### config.mk
export PLATFORM = asap7
export DESIGN_NAME = spa_rbs_unwind
export DESIGN_NICKNAME = d
export VERILOG_FILES = /design/src/rtl/spa_rbs_unwind.sv
export SDC_FILE = /design/constraint.sdc
export NUM_CORES = 1
export LEC_CHECK = 0
export BUFFER_PORTS_ARGS = -buffer_cell BUFx2_ASAP7_75t_R
export CAP_MARGIN = 10
export CORE_MARGIN = 0.75
export CORE_UTILIZATION = 35
export CORNER = TC
export DETAILED_ROUTE_END_ITERATION = 10
export MAX_ROUTING_LAYER = M5
export SYNTH_ARGS = -nofsm -noshare
export SYNTH_HDL_FRONTEND = slang
export SYNTH_SLANG_ARGS = --single-unit
export TNS_END_PERCENT = 10
### constraint.sdc
# times in ps, capacitances in fF
create_clock -name m_clk_l -period 280 [get_ports m_clk_l]
set_clock_uncertainty 5 [all_clocks]
set_input_delay 14 -clock m_clk_l [delete_from_list [all_inputs] [get_ports m_clk_l]]
set_output_delay 14 -clock m_clk_l [all_outputs]
set_load 10 [all_outputs]
### src/rtl/spa_rbs_unwind.sv
// spa_rbs_unwind: parametrised register-backup stack with RNUM control and a hardware unwind sequencer
module spa_rbs_unwind #(
  parameter int DEPTH = 6,
  parameter int RNUM_W = 4,
  parameter int DSIZE_W = 2,
  parameter int DELTA_W = 8,
  parameter int CNT_W = $clog2(DEPTH + 1)
) (
  input  logic               m_clk_l,
  input  logic               reset_l,
  input  logic               d_clk_en_h,
  input  logic               push_h,
  input  logic               push_add_h,
  input  logic [DSIZE_W-1:0] dsize_h,
  input  logic               ird_ld_rnum_h,
  input  logic [RNUM_W-1:0]  ird_rnum_h,
  input  logic               wb_ld_rnum_h,
  input  logic [RNUM_W-1:0]  wbus_in_h,
  input  logic               read_rbs_h,
  input  logic               zero_rbs_h,
  input  logic               unw_start_h,
  input  logic               unw_ack_h,
  output logic [RNUM_W-1:0]  rnum_h,
  output logic [CNT_W-1:0]   rbs_cnt_h,
  output logic               rbs_full_h,
  output logic               rbs_empty_h,
  output logic               rbs_ovf_h,
  output logic               rbs_unf_h,
  output logic               unw_req_h,
  output logic [RNUM_W-1:0]  unw_rnum_h,
  output logic [DELTA_W-1:0] unw_delta_h,
  output logic               unw_busy_h,
  output logic               unw_done_h
);
  localparam int IW = $clog2(DEPTH);
  typedef enum logic [1:0] {IDLE, REQ, DONE} state_t;
  state_t state, state_d;
  logic [CNT_W-1:0] cnt, cnt_d, base;
  logic [RNUM_W-1:0] rnum, rnum_d;
  logic ovf, ovf_d, unf, unf_d;
  logic add_q [DEPTH];
  logic [DSIZE_W-1:0] dsize_q [DEPTH];
  logic [RNUM_W-1:0] rnum_q [DEPTH];
  logic [IW-1:0] top, wr;
  logic idle, pop, unf_set, push_ok, ovf_set, upop;
  logic [DELTA_W-1:0] mag;
  always_comb begin
    idle = state == IDLE;
    top = IW'(cnt - 1'b1);
    pop = idle && read_rbs_h && cnt != '0 && !zero_rbs_h;
    unf_set = idle && read_rbs_h && cnt == '0 && !zero_rbs_h;
    base = pop ? cnt - 1'b1 : cnt;
    wr = IW'(base);
    push_ok = idle && push_h && !zero_rbs_h && base != CNT_W'(DEPTH);
    ovf_set = idle && push_h && !zero_rbs_h && base == CNT_W'(DEPTH);
    upop = state == REQ && unw_ack_h && !zero_rbs_h;
    cnt_d = zero_rbs_h ? '0 : upop ? cnt - 1'b1 : base + CNT_W'(push_ok);
    rnum_d = ird_ld_rnum_h ? ird_rnum_h : wb_ld_rnum_h ? wbus_in_h : pop ? rnum_q[top] : rnum;
    ovf_d = !zero_rbs_h && (ovf || ovf_set);
    unf_d = !zero_rbs_h && (unf || unf_set);
    state_d = state;
    case (state)
      IDLE: if (unw_start_h && !zero_rbs_h) state_d = cnt != '0 ? REQ : DONE;
      REQ: if (zero_rbs_h) state_d = IDLE; else if (unw_ack_h && cnt == CNT_W'(1)) state_d = DONE;
      default: state_d = IDLE;
    endcase
  end
  always_ff @(posedge m_clk_l or negedge reset_l) begin
    if (!reset_l) begin
      state <= IDLE;
      cnt <= '0;
      rnum <= '0;
      ovf <= 1'b0;
      unf <= 1'b0;
    end else if (d_clk_en_h) begin
      state <= state_d;
      cnt <= cnt_d;
      rnum <= rnum_d;
      ovf <= ovf_d;
      unf <= unf_d;
    end
  end
  // the pushed entry captures RNUM as it was before any same-cycle load
  always_ff @(posedge m_clk_l) begin
    if (d_clk_en_h && push_ok) begin
      add_q[wr] <= push_add_h;
      dsize_q[wr] <= dsize_h;
      rnum_q[wr] <= rnum;
    end
  end
  always_comb begin
    mag = DELTA_W'(1) << dsize_q[top];
    unw_req_h = state == REQ;
    unw_rnum_h = unw_req_h ? rnum_q[top] : '0;
    unw_delta_h = !unw_req_h ? '0 : add_q[top] ? -mag : mag;
    unw_busy_h = !idle;
    unw_done_h = state == DONE;
    rnum_h = rnum;
    rbs_cnt_h = cnt;
    rbs_full_h = cnt == CNT_W'(DEPTH);
    rbs_empty_h = cnt == '0;
    rbs_ovf_h = ovf;
    rbs_unf_h = unf;
  end
endmodule

Word level (Yosys, flattened, before mapping)
Memory sizes are Yosys's and may differ from the RTL's.
Index checks and enable logic that the tools add are counted.
{"block": "word_totals", "wordCells": 62, "memories": 3, "in_bits": 21, "out_inout_bits": 26, "ramBits": 42, "register_bits": 11}
{"block": "classes", "shift": 1, "addsub": 3, "muxes": 16, "reduce_logical": 26, "n_eq_ne": 8}
{"memory": "rnum_q", "words": 6, "word_bits": 4, "rd": 1, "rd_clocked_by_memory_dff": 0, "wr": 1, "line": "43", "rtl": "logic [RNUM_W-1:0] rnum_q [DEPTH];"}
{"memory": "dsize_q", "words": 6, "word_bits": 2, "rd": 1, "rd_clocked_by_memory_dff": 0, "wr": 1, "line": "42", "rtl": "logic [DSIZE_W-1:0] dsize_q [DEPTH];"}
{"memory": "add_q", "words": 6, "word_bits": 1, "rd": 1, "rd_clocked_by_memory_dff": 0, "wr": 1, "line": "41", "rtl": "logic add_q [DEPTH];"}
{"op": "logical AND 1 bit", "count": 16}
{"op": "2-to-1 mux 4 bit", "count": 4}
{"op": "2-to-1 mux 8 bit", "count": 2}
{"op": "2-to-1 mux 3 bit", "count": 3}
{"op": "2-to-1 mux 2 bit", "count": 4}
{"op": "negator 8 bit", "count": 1}
{"op": "<< shifter 1 x 2 -> 8 bit (first input constant)", "count": 1}
{"op": "== test 3 bit (second input constant)", "count": 2}
{"op": "nonzero test 3 bit", "count": 2}
{"op": "case mux 2 bit (2 select lines)", "count": 1}
{"op": "adder 3 x 1 -> 3 bit", "count": 1}
{"op": "== test 3 x 1 -> 1 bit (second input constant)", "count": 1}
{"op": "zero test 3 bit", "count": 1}
{"op": "inequality test 3 x 2 -> 1 bit (second input constant)", "count": 1}
{"op": "inequality test 3 bit (second input constant)", "count": 1}
{"op": "AND reduction 3 bit", "count": 1}
{"op": "subtractor 3 x 1 -> 3 bit (second input constant)", "count": 1}
{"op": "== test 2 x 1 -> 1 bit (second input constant)", "count": 1}
{"op": "== test 2 bit (second input constant)", "count": 1}
{"op": "zero test 1 bit", "count": 2}
{"op": "zero test 2 bit", "count": 1}
{"op": "logical OR 1 bit", "count": 2}
{"op": "2-to-1 mux 1 bit", "count": 2}
{"op": "inequality test 2 x 1 -> 1 bit (second input constant)", "count": 1}
{"op": "AND reduction 2 bit", "count": 1}

Depth between registers and ports, before layout
Gate-level depths: netlist of the first run.
{"block": "depth", "depth_word": 10, "mapped_depth": 9, "depth_no_buf": 7}

Worst setup path after synthesis of the first run
No wires, ideal clock.
{"block": "synth_path", "path_type": "register to output", "startpoint": "reg cnt[1] (netlist: rbs_cnt_h[1])", "endpoint": "out unw_delta_h[0]", "stages_incl_launch_ff": 8, "required_time_ps": 261.0, "path_slack_ps": -45.4, "arrival_ps": 306.4, "n_path_buf": 2, "path_cell_list": "DFFASRHQNx1 BUFx3 INVx1 BUFx2 OA211x2 OAI21x1 AND2x2 AND4x1"}
{"block": "synth_between", "elab_chain_len": 6, "word_cells_on_any_way": 7, "classes_between": "add/sub (2); shift (1); mux (2); memory (2)"}
{"item": "start, declared", "line": "38", "rtl": "logic [CNT_W-1:0] cnt, cnt_d, base;"}
{"item": "start signal, assigned", "line": "77", "rtl": "cnt <= cnt_d;"}
{"item": "subtractor 3 x 1 -> 3 bit (*)", "line": "49", "rtl": "top = IW'(cnt - 1'b1);"}
{"item": "memory (6 x 2 bit)"}
{"item": "<< shifter 1 x 2 -> 8 bit", "line": "92", "rtl": "mag = DELTA_W'(1) << dsize_q[top];"}
{"item": "negator 8 bit", "line": "95", "rtl": "unw_delta_h = !unw_req_h ? '0 : add_q[top] ? -mag : mag;"}
{"item": "2-to-1 mux 8 bit (*) (2 in series)", "line": "95"}
{"item": "end, declared", "line": "31", "rtl": "output logic [DELTA_W-1:0] unw_delta_h,"}
Mark *: on every way between the ends. The rest lies on a longest branch, timed or not.

Worst setup path in the final report of the first run
{"block": "layout_path", "startpoint": "reg cnt[0] (netlist: rbs_cnt_h[0])", "endpoint": "out unw_delta_h[2]"}
Same word-level chain as after synthesis.

==> out/metrics.yaml, run 1 <==
synthesis:
  ys_dominant_reg_cell: "DFFHQNx1"
  ys_ff_latch: 53
  synth.largest_area_cell: "DFFHQNx1"
  yosysTopAreaCellShare_pct: 26.0
  yosys_warnings: 1
  syn-mean-instance-area_um2: 0.126
  syn_area_um2: 47.1
  synth_cells: 374
  netlist_top_cells_area: "DFFHQNx1 (26%), DFFASRHQNx1 (8.9%), OA21x2 (8.0%), NAND2x1 (7.8%), AND4x1 (4.8%)"
  async_flop_share_pct: 20.8
  yosysUniqueCellTypes: 39
  seq_area_frac_synth_pct: 34.9
sta:
  period_needed_ps: 352
  fin_crit_sh_pct: 126
  clock.fmax_mhz: 2840
  slew_headroom_pct: 82.0
  rsz0062_at_grt: "yes"
  slew_violations: 0
  setup_violations: 62
  worstMarginPinSlew_ps: 57.8
  fin_tns_setup_ps: -1172
  hold_violations: 0
  layout_setup_ws_ps: -71.9
final_layout:
  diodes: 0
  drive_gt1_share_pct: 49.1
  fin_nets: 515
  final_cells: 579
  design_area_um2: 61.8
  area_growth_pct: 31.3
  num-fill-cells: 678
cts:
  cts_buffer_depth: 2
  clkSlewWorstSetupHoldPaths_ps: 33
  clock_latency_ps: 62
  clock_sinks: 53
  htree_levels: 2
  cts_tree: "built"
  cts_buffers: 5
  clockRootBuffer: "BUFx4"
routing:
  drtIter0Drc: 78
  drc: 0
  final_antenna_net_count: 0
  wirelength_um: 1100
  vias: 3802
  drtPass1Iterations: 3
  routed_via_density: 6.57
  avgRoutedWirePerCell_um: 1.89
placed_design:
  dp_slack_ps: -27.6
  hpwl_um: 803
  dpl_cell_area_um2: 55.5
  port-buffer-count: 46
  place_congestion: 0.629
  place_inst: 535
pwr:
  p_per_area_nw_per_um2: 14800
  ir_drop_v: 0.00381
  p_leak_nw: 66.4
run:
  cap_violations: 0
floorplan:
  die_w_um: 13.1
  dieHeight_um: 13.1
  row_count: 42
  io_pins: 47
  start_util_pct: 35.9
  core_region_area_um2: 131
  die_area_um2: 172
global_routing:
  grt_usage_pct: 10.6
  grt_max_degree: 20
  grt_overflow_total: 0
  grt_pass1_wl_um: 1750
  grt_pass1_vias: 3566
worst_setup_path:
  crit_fanout: 6
  crit_required_ps: 261
  worstPathArrival_ps: 333
  critPathLaunchType: "register"
  path_class: "reg -> out"
  end_kind: "output port"
status:
  violations: "setup timing"
  status: "finished, violations left"
hold_path:
  hold_path.class: "in -> reg"
==> cells in the final DEF (no fill, tap or decap), types with 11 or more instances in the layout <==
cell,n
NAND2x1,40
BUFx3,48
INVx1,42
AOI21x1,13
AND4x1,21
AND3x1,11
BUFx2,57
OA21x2,37
AND2x2,13
AO21x1,22
BUFx6f,25
OA211x2,19
TIEHIx1,11
DFFHQNx1,42
DFFASRHQNx1,11
==> kinds of logic (layout without fill, tap and decap cells) <==
group / Yosys count / in the layout / synth area share [%]
AOI/OAI and AO/OA: 116 / 116 / 28.2
DFF: 53 / 53 / 34.9
other: 1 / 11 / 0.0929
buffers and inverters: 79 / 189 / 11.4
and+or+nand+nor: 123 / 123 / 24.8
xor gates and xnor gates: 2 / 3 / 0.681
==> worst paths after layout <==
kind	from	to	slack, ps	depth (start not counted)
worst max-delay path	rbs_cnt_h[0]	unw_delta_h[2]	-72	7
worst min-delay path	unw_start_h	state[0]	2	4
max in group asynchronous	reset_l	state[0]	244	5
worst max register to register	rbs_cnt_h[1]	rnum_h[2]	-38	9
worst min register to register	rnum_q[5][2]	rnum_q[5][2]	49	1
min in group asynchronous	reset_l	rnum_h[1]	5	5
==> final cells by class <==
class                      instances  area (um2)  area share [%]
inverter                          45        2.13            3.44
timing repair buffer             136        13.3            21.5
clock inverter                     3       0.773            1.25
tap                               84        2.45            3.96
multi-input combinational        242        25.8            41.7
sequential                        53        16.4            26.6
clock buffer                       5       0.510           0.825
tie                               11       0.481           0.778
==> flip-flops by register name, indices dropped and copies added, names as in the netlist <==
| register | cells |
|---|---|
| rbs_unf_h | 1 |
| rbs_ovf_h | 1 |
| rnum_q | 24 |
| rnum_h | 4 |
| rbs_cnt_h | 3 |
| add_q | 6 |
| dsize_q | 12 |
| state | 2 |
==> report_power, final <==
part           internal [W]  switching, W
Combinational      0.000218      0.000229
Sequential         0.000305     0.0000411
Clock             0.0000412     0.0000840
==> cells in the mapped netlist (6+ instances only) <==
| library cell | n |
|---|---|
| DFFHQNx1 | 42 |
| INVx1 | 42 |
| NAND2x1 | 42 |
| OA21x2 | 37 |
| AO21x1 | 24 |
| AND4x1 | 22 |
| BUFx2 | 20 |
| OA211x2 | 19 |
| AND2x2 | 15 |
| AOI21x1 | 13 |
| AND3x1 | 11 |
| DFFASRHQNx1 | 11 |
| AOI211x1 | 8 |
| BUFx3 | 8 |
| OR2x2 | 8 |
| OR4x1 | 6 |
==> per-stage QoR <==
stage	hold WS [ps]	util, %	total power (W)
after global routing	2.38	47.2	0.000949
after detailed placement	14.1	42.3	0.000762
after global placement	14.6	42.3	0.000760
after floorplan	-12.2	-	0.000668
final	2.10	47.2	0.000918
after CTS	1.02	46.5	0.000910
==> timing repair <==
item	CTS	global route
pin swaps	16	20
endpoints found under the hold margin	36	0
gates resized for setup	57	13
setup buffers	5	2
endpoints found under the setup margin	57	64
hold buffers	26	0
cloned	2	1
==> per-layer routing <==
| metal | wire length, um | global-route usage [%] |
|---|---|---|
| M2 | 464 | 19.5 |
| M4 | 78 | 2.24 |
| M3 | 526 | 15.9 |
| M5 | 27 | 1.93 |
| M6 | 0 | - |
| M7 | 0 | - |
==> worst max-delay path: stages, from the launching register on <==
cell and delay (ps):
DFFASRHQNx1 64, BUFx6f 26, AND2x4 24, XNOR2x2 43
OR2x2 29, OA211x2 36, OA21x2 26, BUFx6f 23
(Power assumes the default switching activity.)
==> run 2: changes to the inputs <==
Settings changed: ABC_AREA set to 1.
Clock period 280 ps to 436 ps, I/O delays scaled along.
==> run 2 against run 1 <==
  * The flow now finishes without violations
  * Final area decreased by 9.7%
  * Combinational power decreased by 15%
  * Global-route usage is 0.96 points lower
  * Hold slack better by 0.83 ps
  * Non-clock buffer count shrank 57
  * Critical path type unchanged
  * Total power decreased by 20%
  * Sequential power down 32%
  * Core utilization decreased by 4.6 points
  * Final cell count is 6.7% lower
  * Routed wire length fell by 12%
==> out/metrics.yaml, run 2 <==
cts:
  clkSlewWorstSetupHoldPaths_ps: 30
  clock_latency_ps: 60
  cts_buffer_depth: 2
  cts_buffers: 5
  clockRootBuffer: "BUFx4"
  htree_levels: 2
  cts_tree: "built"
  clock_sinks: 53
sta:
  worstMarginPinSlew_ps: 74.2
  period_needed_ps: 418
  clock.fmax_mhz: 2390
  rsz0062_at_grt: "no"
  fin_tns_setup_ps: 0
  fin_crit_sh_pct: 96.0
  slew_headroom_pct: 76.8
  hold_violations: 0
  setup_violations: 0
  slew_violations: 0
  layout_setup_ws_ps: 17.6
synthesis:
  synth-simple-area-share_pct: 35.7
  synth.largest_area_cell: "DFFHQNx1"
  yosys_warnings: 1
  synth_xor_xnor_area_share_pct: 0.712
  syn-mean-instance-area_um2: 0.126
  synth_comb_area_leader: "simple AND/OR/NAND/NOR gates"
  seq_area_frac_synth_pct: 34.9
  netlist_top_cells_area: "DFFHQNx1 (26%), NOR2x1 (10%), DFFASRHQNx1 (8.9%), AND2x2 (7.2%), INVx1 (4.5%)"
  yosysTopAreaCellShare_pct: 26.0
  async_flop_share_pct: 20.8
  synth_commonest_cells: "NOR2x1 (56), INVx1 (48), DFFHQNx1 (42)"
  ys_ff_latch: 53
  ys_dominant_reg_cell: "DFFHQNx1"
  synth_cells: 374
  yosysUniqueCellTypes: 36
  synth_compound_area_share_pct: 20.0
  syn_area_um2: 47.1
  synth_fa_ha_area_share_pct: 0
  yosys.cell_count.top_type: "NOR2x1"
pwr:
  seq_power_share_pct: 32.2
  p_per_area_nw_per_um2: 13100
  p_leak_nw: 49.0
  switchingPower_w: 0.000320
  p_total_w: 0.000731
  pwr-share-clk_pct: 16.0
  internal_power_w: 0.000411
  sw_frac_of_total_pct: 43.7
  ir_drop_v: 0.00308
  combPwrFrac_pct: 51.8
final_layout:
  regMostFlops: "rnum_q"
  layout_commonest_cell: "BUFx2"
  drive_gt1_share_pct: 38.8
  largest_register_ffs: 24
  fin_nets: 476
  diodes: 0
  final_cells: 540
  mostFrequentLayoutCells: "BUFx2 (73), NOR2x1 (56), INVx1 (48), DFFHQNx1 (42), AND2x2 (39)"
  num-fill-cells: 687
  reg_top3: "rnum_q x24, dsize_q x12, add_q x6"
  area_growth_pct: 18.5
global_routing:
  grt_usage_pct: 9.63
  grt_overflow_total: 0
  grt_pass1_wl_um: 1570
  grt_pass1_vias: 3179
  grt_max_degree: 17
worst_setup_path:
  crit_required_ps: 409
  crit_fanout: 12
  path_class: "reg -> out"
  end_kind: "output port"
  worstPathArrival_ps: 392
  critPathLaunchType: "register"
placed_design:
  dp_slack_ps: 56.5
  hpwl_um: 762
  place_congestion: 0.604
  port-buffer-count: 46
  place_inst: 503
routing:
  routed_via_density: 6.06
  drtIter0Drc: 40
  wirelength_um: 963
  final_antenna_net_count: 0
  avgRoutedWirePerCell_um: 1.78
  drtPass1Iterations: 3
  drc: 0
  vias: 3275
floorplan:
  io_pins: 47
  dieHeight_um: 13.1
  die_w_um: 13.1
  die_area_um2: 172
  start_util_pct: 35.9
  row_count: 42
  core_region_area_um2: 131
run:
  cap_violations: 0
hold_path:
  hold_path.class: "in -> reg"
status:
  status: "finished, final reports clean"
-- run 2: changes by cell type in the layout (fill, tap and decap cells not counted), sizes merged, moves of 7 or more --
cell   delta
AO22      +8
AND4     -22
NOR2     +66
OA21     -19
NAND2    -13
INV       +7
OA211    -18
OR2       -8
BUF      -54
AND2     +23
OR4       -7
OAI21    +12
-- run 2: power groups by stage --
| stage | Sequential [W] | Clock, W | Combinational, W |
|---|---|---|---|
| after floorplan | 0.000238 | 0 | 0.000320 |
| after global placement | 0.000247 | 0 | 0.000362 |
| after detailed placement | 0.000247 | 0 | 0.000363 |
| after CTS | 0.000237 | 0.000119 | 0.000378 |
| after global routing | 0.000239 | 0.000123 | 0.000396 |
| final | 0.000236 | 0.000117 | 0.000378 |
-- run 2: final timing paths --
kind / cells after the start / start / endpoint / slack, ps
max in group asynchronous: 5 / reset_l / rnum_h[3] / 390
min in group asynchronous: 5 / reset_l / state[1] / 15
worst min-delay path: 4 / ird_ld_rnum_h / rnum_h[0] / 3
worst max register to register: 12 / rbs_cnt_h[0] / rnum_q[4][0] / 74
worst max-delay path: 11 / rbs_cnt_h[0] / unw_delta_h[3] / 18
worst min register to register: 2 / rnum_q[1][1] / rnum_q[1][1] / 60
-- run 2: timing repair --
action                                  in CTS  in global routing
endpoints found under the setup margin       3                  2
hold endpoints to repair                    36                  0
setup buffers                                2                  1
resized for setup                            0                  2
hold buffers                                26                  0
-- run 2: final cells by class --
cell class              count  area (um2)  area share [%]
multi-input cells         252        26.6            47.6
flip-flops and latches     53        16.4            29.4
well taps                  84        2.45            4.39
clock buffers               8        1.46            2.61
repair buffers             79        6.01            10.8
inverters                  53        2.42            4.34
tie cells                  11       0.481           0.862
-- run 2: cell families after synthesis --
family          after synthesis
simple gates                166
compound gates               84
buf+inv                      68
flops                        53
xor+xnor                      2
other cells                   1
-- run 2: through the flow --
step	utilization (%)	cell area [um2]	hold slack, ps
detailed placement	39.7	52.0	23.1
CTS	42.5	55.7	0.312
global route	42.6	55.8	2.21
finish	42.6	55.8	2.93
global placement	39.7	52.0	22.3
floorplan	-	47.5	-4.36
-- run 2: worst max-delay path, cell delays in order, from the launching register on --
cell and delay [ps]:
DFFASRHQNx1 64, BUFx6f 26, BUFx3 32, INVx3 20
NOR2x1 21, AO22x1 33, OAI21x1 15, OAI21x1 24
NOR2x1 22, NOR2x1 12, OA21x2 22, BUFx2 35
-- run 2: per-layer routing --
metal / track usage [%] / wire [um] / vias to the layer above / share of wire (%)
M1: - / - / 1335 / -
M2: 16.5 / 390 / 1768 / 40
M3: 15.6 / 490 / 135 / 51
M4: 1.60 / 48 / 37 / 5.0
M5: 2.11 / 33 / 0 / 3.4
M6: - / 0 / 0 / 0
M7: - / 0 / - / 0
